File: src/rtl/pipe_ctrl_if.sv
// Handshake bundle between the pipeline stall/flush sequencer and the datapath.
// master: sequencer side (takes events, drives stage controls); slave: datapath side.
interface pipe_ctrl_if;
  logic hz_stall;
  logic imem_busy;
  logic imem_done;
  logic dmem_busy;
  logic dmem_done;
  logic br_redirect;
  logic halt_wb;

  logic pc_en;
  logic ifid_en;
  logic idex_en;
  logic exmem_en;
  logic memwb_en;
  logic ifid_flush;
  logic idex_flush;
  logic memwb_flush;
  logic fetch_go;

  modport master (
    input  hz_stall, imem_busy, imem_done, dmem_busy, dmem_done, br_redirect, halt_wb,
    output pc_en, ifid_en, idex_en, exmem_en, memwb_en,
    output ifid_flush, idex_flush, memwb_flush, fetch_go
  );

  modport slave (
    output hz_stall, imem_busy, imem_done, dmem_busy, dmem_done, br_redirect, halt_wb,
    input  pc_en, ifid_en, idex_en, exmem_en, memwb_en,
    input  ifid_flush, idex_flush, memwb_flush, fetch_go
  );
endinterface

File: src/rtl/pipe_ctrl.sv
// Stall/flush sequencer for a 5-stage pipeline with multi-cycle memories: per-stage
// enables and NOP-insert controls, saturating stall counter and memory watchdog.
module pipe_ctrl #(
  parameter int unsigned CNT_W   = 16,
  parameter int unsigned TIMEOUT = 255
) (
  input  logic             clk,
  input  logic             rst,
  pipe_ctrl_if.master      bus,
  output logic             halted,
  output logic             err,
  output logic [CNT_W-1:0] stall_cnt
);

  localparam int unsigned WdW = (TIMEOUT > 1) ? $clog2(TIMEOUT + 1) : 1;

  typedef enum logic [1:0] {StRun, StDstall, StIdrain, StHalt} state_e;

  state_e           state_q, state_d;
  logic [WdW-1:0]   wd_q, wd_d;
  logic             err_q, err_d;
  logic [CNT_W-1:0] cnt_q, cnt_d;

  logic dstall_req, imem_wait, stop_now;

  assign dstall_req = bus.dmem_busy & ~bus.dmem_done;
  assign imem_wait  = bus.imem_busy & ~bus.imem_done;
  // Watchdog expiry is folded in with HALT so both leave the pipeline frozen.
  assign stop_now   = bus.halt_wb | err_q;

  always_comb begin
    state_d         = state_q;
    err_d           = err_q;
    wd_d            = '0;
    bus.pc_en       = 1'b1;
    bus.ifid_en     = 1'b1;
    bus.idex_en     = 1'b1;
    bus.exmem_en    = 1'b1;
    bus.memwb_en    = 1'b1;
    bus.ifid_flush  = 1'b0;
    bus.idex_flush  = 1'b0;
    bus.memwb_flush = 1'b0;
    bus.fetch_go    = 1'b1;

    if (rst) begin
      bus.pc_en       = 1'b0;
      bus.ifid_en     = 1'b0;
      bus.idex_en     = 1'b0;
      bus.exmem_en    = 1'b0;
      bus.memwb_en    = 1'b0;
      bus.ifid_flush  = 1'b1;
      bus.idex_flush  = 1'b1;
      bus.memwb_flush = 1'b1;
      bus.fetch_go    = 1'b0;
    end else begin
      unique case (state_q)
        StHalt: begin
          bus.pc_en    = 1'b0;
          bus.ifid_en  = 1'b0;
          bus.idex_en  = 1'b0;
          bus.exmem_en = 1'b0;
          bus.memwb_en = 1'b0;
          bus.fetch_go = 1'b0;
        end
        StRun: begin
          if (bus.halt_wb) begin
            bus.pc_en    = 1'b0;
            bus.ifid_en  = 1'b0;
            bus.idex_en  = 1'b0;
            bus.exmem_en = 1'b0;
            bus.memwb_en = 1'b0;
            bus.fetch_go = 1'b0;
            state_d      = StHalt;
          end else if (dstall_req) begin
            bus.pc_en       = 1'b0;
            bus.ifid_en     = 1'b0;
            bus.idex_en     = 1'b0;
            bus.exmem_en    = 1'b0;
            bus.memwb_flush = 1'b1;
            bus.fetch_go    = 1'b0;
            state_d         = StDstall;
          end else if (bus.br_redirect) begin
            bus.ifid_flush = 1'b1;
            bus.idex_flush = 1'b1;
            // A fetch still in flight belongs to the wrong path; drain it first.
            if (bus.imem_busy) begin
              bus.fetch_go = 1'b0;
              state_d      = StIdrain;
            end
          end else if (bus.hz_stall) begin
            bus.pc_en      = 1'b0;
            bus.ifid_en    = 1'b0;
            bus.idex_flush = 1'b1;
            bus.fetch_go   = 1'b0;
          end else if (imem_wait) begin
            bus.pc_en      = 1'b0;
            bus.ifid_flush = 1'b1;
            bus.fetch_go   = 1'b0;
          end
        end
        StDstall: begin
          if (stop_now) begin
            bus.pc_en    = 1'b0;
            bus.ifid_en  = 1'b0;
            bus.idex_en  = 1'b0;
            bus.exmem_en = 1'b0;
            bus.memwb_en = 1'b0;
            bus.fetch_go = 1'b0;
            state_d      = StHalt;
          end else if (!bus.dmem_done) begin
            bus.pc_en       = 1'b0;
            bus.ifid_en     = 1'b0;
            bus.idex_en     = 1'b0;
            bus.exmem_en    = 1'b0;
            bus.memwb_flush = 1'b1;
            bus.fetch_go    = 1'b0;
          end else begin
            state_d = StRun;
          end
        end
        StIdrain: begin
          bus.fetch_go = 1'b0;
          if (stop_now) begin
            bus.pc_en    = 1'b0;
            bus.ifid_en  = 1'b0;
            bus.idex_en  = 1'b0;
            bus.exmem_en = 1'b0;
            bus.memwb_en = 1'b0;
            state_d      = StHalt;
          end else begin
            if (dstall_req) begin
              bus.pc_en       = 1'b0;
              bus.ifid_en     = 1'b0;
              bus.idex_en     = 1'b0;
              bus.exmem_en    = 1'b0;
              bus.memwb_flush = 1'b1;
            end else begin
              bus.pc_en      = 1'b0;
              bus.ifid_flush = 1'b1;
            end
            if (bus.imem_done) begin
              state_d = dstall_req ? StDstall : StRun;
            end
          end
        end
        default: state_d = StRun;
      endcase

      // Consecutive cycles spent frozen on memory, across DSTALL/IDRAIN hand-offs.
      if (TIMEOUT != 0 && !err_q &&
          (state_q == StDstall || state_q == StIdrain) &&
          (state_d == StDstall || state_d == StIdrain)) begin
        wd_d = wd_q + 1'b1;
        if (wd_d == WdW'(TIMEOUT)) begin
          err_d = 1'b1;
        end
      end
    end
  end

  always_comb begin
    cnt_d = cnt_q;
    if (!bus.pc_en && state_q != StHalt && cnt_q != {CNT_W{1'b1}}) begin
      cnt_d = cnt_q + 1'b1;
    end
  end

  always_ff @(posedge clk) begin
    if (rst) begin
      state_q <= StRun;
      wd_q    <= '0;
      err_q   <= 1'b0;
      cnt_q   <= '0;
    end else begin
      state_q <= state_d;
      wd_q    <= wd_d;
      err_q   <= err_d;
      cnt_q   <= cnt_d;
    end
  end

  assign halted    = (state_q == StHalt);
  assign err       = err_q;
  assign stall_cnt = cnt_q;

endmodule
File: src/flat_wrapper.sv
// flat-port wrapper written by rule: the top's interface ports become plain ports
module pipe_ctrl_flat 
#(
  parameter int unsigned CNT_W   = 16,
  parameter int unsigned TIMEOUT = 255
)
  (clk, rst, halted, err, stall_cnt, bus_hz_stall, bus_imem_busy, bus_imem_done, bus_dmem_busy, bus_dmem_done, bus_br_redirect, bus_halt_wb, bus_pc_en, bus_ifid_en, bus_idex_en, bus_exmem_en, bus_memwb_en, bus_ifid_flush, bus_idex_flush, bus_memwb_flush, bus_fetch_go);
  pipe_ctrl_if bus_i ();
  input  logic clk;
  input  logic rst;
  output logic halted;
  output logic err;
  output logic [CNT_W-1:0] stall_cnt;
  input wire logic [$bits(bus_i.hz_stall)-1:0] bus_hz_stall;
  input wire logic [$bits(bus_i.imem_busy)-1:0] bus_imem_busy;
  input wire logic [$bits(bus_i.imem_done)-1:0] bus_imem_done;
  input wire logic [$bits(bus_i.dmem_busy)-1:0] bus_dmem_busy;
  input wire logic [$bits(bus_i.dmem_done)-1:0] bus_dmem_done;
  input wire logic [$bits(bus_i.br_redirect)-1:0] bus_br_redirect;
  input wire logic [$bits(bus_i.halt_wb)-1:0] bus_halt_wb;
  output wire logic [$bits(bus_i.pc_en)-1:0] bus_pc_en;
  output wire logic [$bits(bus_i.ifid_en)-1:0] bus_ifid_en;
  output wire logic [$bits(bus_i.idex_en)-1:0] bus_idex_en;
  output wire logic [$bits(bus_i.exmem_en)-1:0] bus_exmem_en;
  output wire logic [$bits(bus_i.memwb_en)-1:0] bus_memwb_en;
  output wire logic [$bits(bus_i.ifid_flush)-1:0] bus_ifid_flush;
  output wire logic [$bits(bus_i.idex_flush)-1:0] bus_idex_flush;
  output wire logic [$bits(bus_i.memwb_flush)-1:0] bus_memwb_flush;
  output wire logic [$bits(bus_i.fetch_go)-1:0] bus_fetch_go;
  assign bus_i.hz_stall = bus_hz_stall;
  assign bus_i.imem_busy = bus_imem_busy;
  assign bus_i.imem_done = bus_imem_done;
  assign bus_i.dmem_busy = bus_dmem_busy;
  assign bus_i.dmem_done = bus_dmem_done;
  assign bus_i.br_redirect = bus_br_redirect;
  assign bus_i.halt_wb = bus_halt_wb;
  assign bus_pc_en = bus_i.pc_en;
  assign bus_ifid_en = bus_i.ifid_en;
  assign bus_idex_en = bus_i.idex_en;
  assign bus_exmem_en = bus_i.exmem_en;
  assign bus_memwb_en = bus_i.memwb_en;
  assign bus_ifid_flush = bus_i.ifid_flush;
  assign bus_idex_flush = bus_i.idex_flush;
  assign bus_memwb_flush = bus_i.memwb_flush;
  assign bus_fetch_go = bus_i.fetch_go;
  pipe_ctrl #(.CNT_W(CNT_W), .TIMEOUT(TIMEOUT)) u_core (.clk(clk), .rst(rst), .bus(bus_i), .halted(halted), .err(err), .stall_cnt(stall_cnt));
endmodule
File: config.mk
export PLATFORM = asap7
export DESIGN_NAME = pipe_ctrl_flat
export DESIGN_NICKNAME = d
export VERILOG_FILES = /design/src/rtl/pipe_ctrl_if.sv /design/src/rtl/pipe_ctrl.sv /design/src/flat_wrapper.sv
export SDC_FILE = /design/constraint.sdc
export NUM_CORES = 1
export LEC_CHECK = 0
export BUFFER_PORTS_ARGS = -buffer_cell BUFx3_ASAP7_75t_R
export CAP_MARGIN = 10
export CORE_ASPECT_RATIO = 1.2
export CORE_UTILIZATION = 55
export CORNER = BC
export DETAILED_ROUTE_END_ITERATION = 8
export PLACE_DENSITY_LB_ADDON = 0.2
export SYNTH_ARGS = -nofsm -noshare
export SYNTH_HDL_FRONTEND = slang
export SYNTH_SLANG_ARGS = --single-unit
File: constraint.sdc
# times in ps, capacitances in fF
create_clock -name clk -period 237 [get_ports clk]
set_input_delay 47.4 -clock clk [delete_from_list [all_inputs] [get_ports clk]]
set_output_delay 47.4 -clock clk [all_outputs]
set_load 5 [all_outputs]
==> results.py, run 1 <==
metrics = {
    "outcome": {
        "status": "finished with violations",
        "violated_checks": "setup timing",
    },
    "pwr": {
        "cellLeakagePower_nw": 19.5,
        "power.ir.vdd_worst_uv": 6550,
        "power.density_nw_per_um2": 13100,
    },
    "cts": {
        "root_buffer": "BUFx2",
        "clkSlewWorstSetupHoldPaths_ps": 36,
        "clk_latency_ps": 40,
        "tritoncts.num_buffers": 3,
        "cts_num_sinks": 27,
        "cts-root-to-sink-buffers": 2,
        "htree_levels": 1,
        "tritoncts": "built",
    },
    "setup_path": {
        "critPathMaxFanout": 5,
        "data_required_time_of_the_worst_path_ps": 190,
        "timing_worst_setup_path_type": "reg -> out",
        "worst_setup_path_start_kind": "flop",
        "cp-end-kind": "output pin",
        "worstPathArrival_ps": 210,
    },
    "route": {
        "routed_wire_length_um": 424,
        "ant_nets": 0,
        "route.vias.total": 1735,
        "post_drt_wl_per_cell_um": 1.51,
        "wl_m2_um": 146,
        "m3RoutedLength_um": 230,
        "drc": 0,
        "post_drt_via_cell_ratio": 6.17,
        "firstDrtPassIters": 2,
        "detail_route.iter0.violations": 27,
        "wl_m4_um": 30,
    },
    "synthesis": {
        "number_of_instances_in_the_synthesized_netlist": 177,
        "synth_ff_type": "DFFHQNx1",
        "post_synthesis_net_count": 186,
        "yosysTopAreaCellShare_pct": 35.8,
        "synth_comb_area_leader": "simple AND/OR/NAND/NOR gates",
        "synth_adder_area_share_pct": 0.596,
        "post-synth-top-count-cell": "INVx1",
        "yosys_warnings": 1,
        "async_flop_share_pct": 0,
        "post-synth-top-area-cell": "DFFHQNx1",
        "synth_seq_cells": 27,
        "synth_simple_gate_area_share_pct": 30.9,
        "synth_sequential_area_ratio_pct": 35.8,
        "synth.area.top_cells": "DFFHQNx1, AND3x1, INVx1",
        "syn-cell-area_um2": 22.0,
        "synthesis.area_per_instance_um2": 0.124,
        "synth-xor-area-share_pct": 8.08,
        "synth-compound-area-share_pct": 17.3,
        "ys_top_cells_by_count": "INVx1, DFFHQNx1, AND3x1",
        "synth.distinct_cells": 30,
    },
    "timing": {
        "final_max_slew_viol_count": 0,
        "layout_worst_path_cycle_share_pct": 108,
        "grt_setup_unrepaired": "true",
        "final.setup_skew_ps": 4.96,
        "max_freq_mhz": 3890,
        "finalSetupTns_ps": -98.1,
        "maxSlewHeadroom_pct": 87.9,
        "finalSetupViolations": 8,
        "final.setup.worst_slack_ps": -20.1,
        "final-hold-violation-count": 0,
        "finalWorstPathRequiredPeriod_ps": 257,
        "worst-slew-pin-transition_ps": 38.8,
    },
    "place": {
        "postPlaceCellArea_um2": 27.2,
        "numPlacedInstances": 269,
        "port_buffers": 35,
        "finalWeightedCongestion": 0.523,
        "hpwlAfterDp_um": 336,
    },
    "floorplan": {
        "die_height_um": 8.93,
        "initial_utilization_pct": 57.0,
        "io_pins": 36,
        "dieWidth_um": 7.78,
        "die_area_um2": 69.4,
        "coreArea_um2": 38.6,
        "row_count": 25,
    },
    "global_route": {
        "grt_util_all_layers_pct": 7.98,
        "globalRoute.totalOverflow": 0,
        "wire_length_of_the_first_global_routing_pass_um": 726,
        "first_global_vias": 1741,
        "grt_max_degree": 18,
    },
    "layout": {
        "drive_above_1_share_pct": 44.6,
        "fin_nets": 241,
        "syn_to_final_growth_pct": 30.4,
        "layout.cell_area.non_filler_um2": 28.7,
        "num-fill-cells": 212,
        "finish.utilization_pct": 74.3,
        "stdcell_count": 281,
        "diodes": 0,
    },
    "worst_hold_path": {
        "min-delay-path-class": "in -> reg",
    },
    "run": {
        "maxCapViolCount": 0,
    },
}
what timing repair did:
action	CTS	global route
resized for setup	12	0
hold buffers	0	0
gates cloned	0	0
pin swaps	8	2
endpoints found under the hold margin	0	0
setup endpoints to repair	7	8
setup buffers	8	0
routing by layer:
metal  vias up  track usage [%]  part of all wire [%]
M1         710                -                     -
M2         921             15.0                    34
M3          79             18.3                    54
M4          25             2.80                   7.1
M5           0             2.12                   3.8
M6           0                0                     0
M7           -                0                     0
worst paths after layout:
kind	end	startpoint	slack, ps	cells past startpoint
min	u_core.state_q[0]	bus_halt_wb	35	4
min reg2reg	u_core.stall_cnt[15]	u_core.stall_cnt[15]	42	1
max	bus_fetch_go	u_core.state_q[1]	-20	7
max reg2reg	u_core.stall_cnt[10]	u_core.stall_cnt[8]	14	7
stage by stage:
step           power, mW  worst slack, ps  hold slack [ps]
2_1_floorplan      0.260             2.50             37.8
3_3_place_gp       0.290             2.88             39.2
3_5_place_dp       0.291           -0.350             40.1
4_1_cts            0.377            -19.1             33.4
5_1_grt            0.386            -26.6             33.9
6_report           0.377            -20.1             34.9
sequential cells by signal (all words and copies together) (netlist names):
name and cells:
u_core.stall_cnt 16, u_core.err 1, u_core.wd_q 8, u_core.state_q 2
critical path, stage by stage, from the launching register on:
cell,delay (ps)
DFFHQNx2,55
AND3x4,26
NAND2x2,7
AO21x1,20
AO21x1,19
AOI21x1,11
AND2x2,17
BUFx6f,14
power by group:
group,switching [mW],internal (mW)
logic,0.0577,0.0541
registers,0.00484,0.178
clock network,0.0596,0.0220
layout make-up:
cell class | instances | area (um^2) | share of cell area [%]
multi-input cells | 116 | 12.8 | 44.5
flip-flops and latches | 27 | 7.90 | 27.5
well taps | 50 | 1.46 | 5.08
clock buffers | 3 | 0.219 | 0.762
inverters | 30 | 1.34 | 4.67
clock inverters | 1 | 0.117 | 0.406
repair buffers | 54 | 4.90 | 17.1
cell families (layout without fill, tap and decap cells):
group	after synthesis	in the layout
and+or+nand+nor	71	71
buffers and inverters	34	88
AOI/OAI and AO/OA	33	33
DFF	27	27
xor gates and xnor gates	11	11
adders and majority gates	1	1
cells in the final DEF, fill, tap and decap left out, drive strengths merged:
cell     n
NOR2     7
AND5     1
DFFHQN  27
NAND3    2
XNOR2    6
OAI21    6
BUF     57
NAND2    7
OR5      5
OR4      5
AND2    11
AO21     7
MAJ      1
OA21     5
AO32     3
OR2      3
AND3    20
INV     31
NOR3     2
AND4     1
AOI211   2
OR3      7
AOI21    5
OA211    4
AO211    1
XOR2     5
Power figures use the tool's default switching activity.
==> inputs of run 2 (changes only) <==
--- a/config.mk
+++ b/config.mk
@@ -5,13 +5,14 @@
 export SDC_FILE = /design/constraint.sdc
 export NUM_CORES = 1
 export LEC_CHECK = 0
-export BUFFER_PORTS_ARGS = -buffer_cell BUFx3_ASAP7_75t_R
 export CAP_MARGIN = 10
 export CORE_ASPECT_RATIO = 1.2
-export CORE_UTILIZATION = 55
+export CORE_UTILIZATION = 60
 export CORNER = BC
 export DETAILED_ROUTE_END_ITERATION = 8
+export DONT_BUFFER_PORTS = 1
 export PLACE_DENSITY_LB_ADDON = 0.2
+export REMOVE_ABC_BUFFERS = 1
 export SYNTH_ARGS = -nofsm -noshare
 export SYNTH_HDL_FRONTEND = slang
 export SYNTH_SLANG_ARGS = --single-unit
==> results.py, run 2 (same netlist as run 1, synthesis figures left out) <==
metrics = {
    "floorplan": {
        "die_height_um": 8.64,
        "coreArea_um2": 35.3,
        "die_area_um2": 65.0,
        "dieWidth_um": 7.53,
        "initial_utilization_pct": 62.3,
        "row_count": 24,
        "io_pins": 36,
    },
    "setup_path": {
        "worst_setup_path_start_kind": "flop",
        "cp-end-kind": "output pin",
        "worstPathArrival_ps": 202,
        "critPathMaxFanout": 4,
        "data_required_time_of_the_worst_path_ps": 190,
        "timing_worst_setup_path_type": "reg -> out",
    },
    "place": {
        "dpl_worst_slack_ps": 14.3,
        "hpwlAfterDp_um": 302,
        "finalWeightedCongestion": 0.536,
        "postPlaceCellArea_um2": 24.0,
        "port_buffers": 0,
        "numPlacedInstances": 230,
    },
    "route": {
        "maxUsedRoutingLayer": "M5",
        "ant_nets": 0,
        "firstDrtPassIters": 2,
        "detail_route.iter0.violations": 31,
        "wl_m4_um": 38,
        "post_drt_via_cell_ratio": 6.68,
        "post_drt_wl_per_cell_um": 1.63,
        "drc": 0,
        "route.vias.total": 1617,
        "m3RoutedLength_um": 204,
        "routed_wire_length_um": 395,
        "wl_m2_um": 134,
    },
    "layout": {
        "stdcell_count": 242,
        "layout_commonest_cell": "INVx1",
        "drive_above_1_share_pct": 34.5,
        "layout.cell_area.non_filler_um2": 25.7,
        "finish.utilization_pct": 72.8,
        "largest_register_ff_count": 16,
        "syn_to_final_growth_pct": 16.8,
        "layout.cells.most_common_list": "INVx1, DFFHQNx1, AND3x1",
        "diodes": 0,
        "fin_nets": 204,
        "num-fill-cells": 203,
    },
    "pwr": {
        "power.density_nw_per_um2": 15700,
        "design_power_total_uw": 404,
        "power.ir.vdd_worst_uv": 7210,
        "cellLeakagePower_nw": 16.5,
    },
    "global_route": {
        "grt_max_degree": 17,
        "first_global_vias": 1601,
        "grt_util_all_layers_pct": 7.67,
        "wire_length_of_the_first_global_routing_pass_um": 671,
        "globalRoute.totalOverflow": 0,
    },
    "cts": {
        "clk_latency_ps": 40,
        "root_buffer": "BUFx2",
        "tritoncts": "built",
        "cts_num_sinks": 27,
        "cts-root-to-sink-buffers": 2,
        "clkSlewWorstSetupHoldPaths_ps": 36,
        "tritoncts.num_buffers": 3,
        "htree_levels": 1,
    },
    "timing": {
        "final.setup_skew_ps": 3.90,
        "worst_hold_slack_ps": 2.18,
        "layout_worst_path_cycle_share_pct": 105,
        "worst-slew-pin-transition_ps": 50.6,
        "grt_setup_unrepaired": "true",
        "maxSlewHeadroom_pct": 84.2,
        "final.setup.worst_slack_ps": -12.2,
        "finalSetupViolations": 7,
        "finalWorstPathRequiredPeriod_ps": 249,
        "finalSetupTns_ps": -57.6,
        "final-hold-violation-count": 0,
        "max_freq_mhz": 4010,
        "final_max_slew_viol_count": 0,
    },
    "run": {
        "maxCapViolCount": 0,
    },
    "outcome": {
        "violated_checks": "setup timing",
        "status": "finished with violations",
    },
    "worst_hold_path": {
        "min-delay-path-class": "in -> reg",
    },
}
-- run 2: cell type report --
| class | count | area (um^2) | area share (%) |
|---|---|---|---|
| timing repair buffer | 17 | 1.57 | 6.12 |
| tap | 48 | 1.40 | 5.44 |
| multi-input combinational | 116 | 12.8 | 49.9 |
| clock buffer | 4 | 0.656 | 2.55 |
| inverter | 30 | 1.34 | 5.22 |
| sequential | 27 | 7.92 | 30.8 |
-- run 2: worst paths after layout --
kind                             start                    to  slack (ps)  depth (start not counted)
hold / removal                     rst  u_core.stall_cnt[13]           2                          1
setup / recovery     u_core.state_q[0]          bus_exmem_en         -12                          5
setup reg to reg     u_core.state_q[0]        u_core.wd_q[6]          13                          8
hold reg to reg   u_core.stall_cnt[15]  u_core.stall_cnt[15]          43                          1
-- run 2: where the power goes --
part	internal [mW]	switching, mW	total (mW)
sequential	0.179	0.00488	0.183
combinational	0.0399	0.0497	0.0896
clock	0.0739	0.0572	0.131
-- run 2: critical path, cell delays in order, from the launching register on --
cell      delay, ps
DFFHQNx2         53
BUFx6f           17
OR5x1            41
AND2x2           22
AOI21x1          10
BUFx6f           17
-- run 2: repair_timing --
item,CTS,global route
setup buffers,5,1
gates resized for setup,10,0
gates cloned,0,0
pin swaps,1,2
hold buffers,1,1
hold endpoints to repair,1,2
setup endpoints to repair,7,7
-- run 2: per-layer routing --
metal | vias up | GRT usage [%]
M7 | - | 0
M6 | 0 | 0
M5 | 0 | 2.96
M4 | 26 | 2.57
M3 | 86 | 16.5
M2 | 869 | 15.0
M1 | 636 | -
==> inputs of run 3 (changes only) <==
--- a/config.mk
+++ b/config.mk
@@ -5,6 +5,7 @@
 export SDC_FILE = /design/constraint.sdc
 export NUM_CORES = 1
 export LEC_CHECK = 0
+export ABC_AREA = 1
 export CAP_MARGIN = 10
 export CORE_ASPECT_RATIO = 1.2
 export CORE_UTILIZATION = 60
==> results.py, run 3 <==
metrics = {
    "outcome": {
        "status": "finished with violations",
        "violated_checks": "setup timing",
    },
    "place": {
        "numPlacedInstances": 304,
        "port_buffers": 0,
        "hpwlAfterDp_um": 374,
        "finalWeightedCongestion": 0.527,
    },
    "global_route": {
        "grt_max_degree": 24,
        "grt_util_all_layers_pct": 7.64,
        "wire_length_of_the_first_global_routing_pass_um": 819,
        "first_global_vias": 1916,
        "globalRoute.totalOverflow": 0,
    },
    "layout": {
        "layout.cells.most_common_list": "INVx1, NOR2x1, AOI21x1",
        "stdcell_count": 318,
        "diodes": 0,
        "drive_above_1_share_pct": 25.2,
        "layout_commonest_cell": "INVx1",
        "fin_nets": 272,
        "largest_register_ff_count": 16,
        "finish.utilization_pct": 69.6,
        "num-fill-cells": 263,
        "syn_to_final_growth_pct": 11.9,
    },
    "timing": {
        "finalWorstPathRequiredPeriod_ps": 239,
        "final_max_slew_viol_count": 0,
        "final.setup_skew_ps": 4.89,
        "layout_worst_path_cycle_share_pct": 101,
        "max_freq_mhz": 4180,
        "final-hold-violation-count": 0,
        "grt_setup_unrepaired": "true",
        "maxSlewHeadroom_pct": 76.6,
        "finalSetupViolations": 2,
        "final.setup.worst_slack_ps": -2.44,
        "worst-slew-pin-transition_ps": 74.9,
    },
    "synthesis": {
        "synth.distinct_cells": 26,
        "async_flop_share_pct": 0,
        "yosysTopAreaCellShare_pct": 26.3,
        "synth_seq_cells": 27,
        "ys_top_cells_by_count": "INVx1, NOR2x1, AOI21x1, NAND2x1, DFFHQNx1",
        "synthesis.area_per_instance_um2": 0.120,
        "post-synth-top-area-cell": "DFFHQNx1",
        "synth_ff_type": "DFFHQNx1",
        "yosys_warnings": 1,
        "number_of_instances_in_the_synthesized_netlist": 249,
        "post-synth-top-count-cell": "INVx1",
        "syn-cell-area_um2": 29.9,
        "synth_sequential_area_ratio_pct": 26.3,
        "synth.area.top_cells": "DFFHQNx1, AOI21x1, NOR2x1",
    },
    "floorplan": {
        "die_area_um2": 82.2,
        "dieWidth_um": 8.45,
        "io_pins": 36,
        "die_height_um": 9.74,
        "row_count": 28,
        "initial_utilization_pct": 62.1,
        "coreArea_um2": 48.2,
    },
    "setup_path": {
        "data_required_time_of_the_worst_path_ps": 190,
        "worst_setup_path_start_kind": "flop",
        "timing_worst_setup_path_type": "reg -> out",
        "critPathMaxFanout": 4,
        "worstPathArrival_ps": 192,
        "cp-end-kind": "output pin",
    },
    "cts": {
        "cts_num_sinks": 27,
        "tritoncts": "built",
        "post_cts_hold_buffer_count": 0,
        "clkSlewWorstSetupHoldPaths_ps": 34,
        "clk_latency_ps": 40,
        "cts-root-to-sink-buffers": 2,
        "htree_levels": 1,
        "root_buffer": "BUFx2",
        "tritoncts.num_buffers": 3,
    },
    "route": {
        "post_drt_wl_per_cell_um": 1.53,
        "firstDrtPassIters": 2,
        "drc": 0,
        "ant_nets": 0,
        "route.vias.total": 1907,
        "routed_wire_length_um": 488,
        "detail_route.iter0.violations": 6,
        "post_drt_via_cell_ratio": 6.00,
    },
    "pwr": {
        "cellLeakagePower_nw": 20.0,
        "power.ir.vdd_worst_uv": 3950,
        "power.density_nw_per_um2": 13100,
    },
    "run": {
        "maxCapViolCount": 0,
    },
    "worst_hold_path": {
        "min-delay-path-class": "in -> reg",
    },
}
## run 3: cell type report
class / instances / area, um^2 / share of cell area (%)
multi-input combinational: 167 / 19.6 / 58.4
sequential: 27 / 7.89 / 23.5
inverter: 46 / 2.13 / 6.35
timing repair buffer: 18 / 1.63 / 4.87
tap: 56 / 1.63 / 4.87
clock buffer: 4 / 0.656 / 1.96
## run 3: critical path: stages (launching register included)
cell      delay, ps
DFFHQNx1         49
BUFx3            23
INVx2             9
AND4x2           29
NOR2x2           10
AOI21x1          33
## run 3: where the power goes
part | switching (mW) | internal [mW]
Sequential | 0.00708 | 0.179
Clock | 0.0566 | 0.0738
Combinational | 0.0795 | 0.0437
## run 3: cells by family after synthesis
logic type / share of synthesized area, %
compound gates: 21.9
xor+xnor: 8.57
buf+inv: 9.45
flops: 26.3
simple gates: 33.8
## run 3: layer usage
metal  part of all wire, %  routed length, um  track usage (%)
M2                      34                165             15.1
M3                      54                262             17.0
M4                     7.8                 38             2.29
M5                     4.3                 21             2.30
M6                       0                  0                0
M7                       0                  0                0
## run 3: path summary, 6_finish.rpt
path | startpoint | slack (ps) | cells past startpoint | endpoint
max | u_core.state_q[1] | -2 | 5 | bus_idex_en
min | rst | 4 | 1 | u_core.err
max reg2reg | u_core.stall_cnt[0] | 14 | 8 | u_core.stall_cnt[14]
min reg2reg | u_core.stall_cnt[15] | 41 | 1 | u_core.stall_cnt[15]
## run 3: what timing repair did
| action | in CTS | in global routing |
|---|---|---|
| hold endpoints to repair | 0 | 0 |
| setup endpoints to repair | 8 | 6 |
| setup buffers | 8 | 2 |
| pin swaps | 5 | 4 |
| gates resized for setup | 6 | 6 |
## run 3: per-stage QoR
| step | total power [mW] | setup slack, ps | hold WS, ps | instance area [um^2] | TNS [ps] |
|---|---|---|---|---|---|
| 6_report | 0.440 | -2.44 | 4.11 | 33.5 | -4.74 |
| 5_1_grt | 0.452 | -7.76 | 2.00 | 33.5 | -32.3 |
| 4_1_cts | 0.437 | 0.679 | 0.635 | 33.2 | 0 |
| 3_5_place_dp | 0.301 | 21.9 | 39.8 | 31.5 | 0 |
| 3_3_place_gp | 0.300 | 23.5 | 39.5 | 31.5 | 0 |
| 2_1_floorplan | 0.287 | -10.4 | 37.4 | 29.2 | -147 |
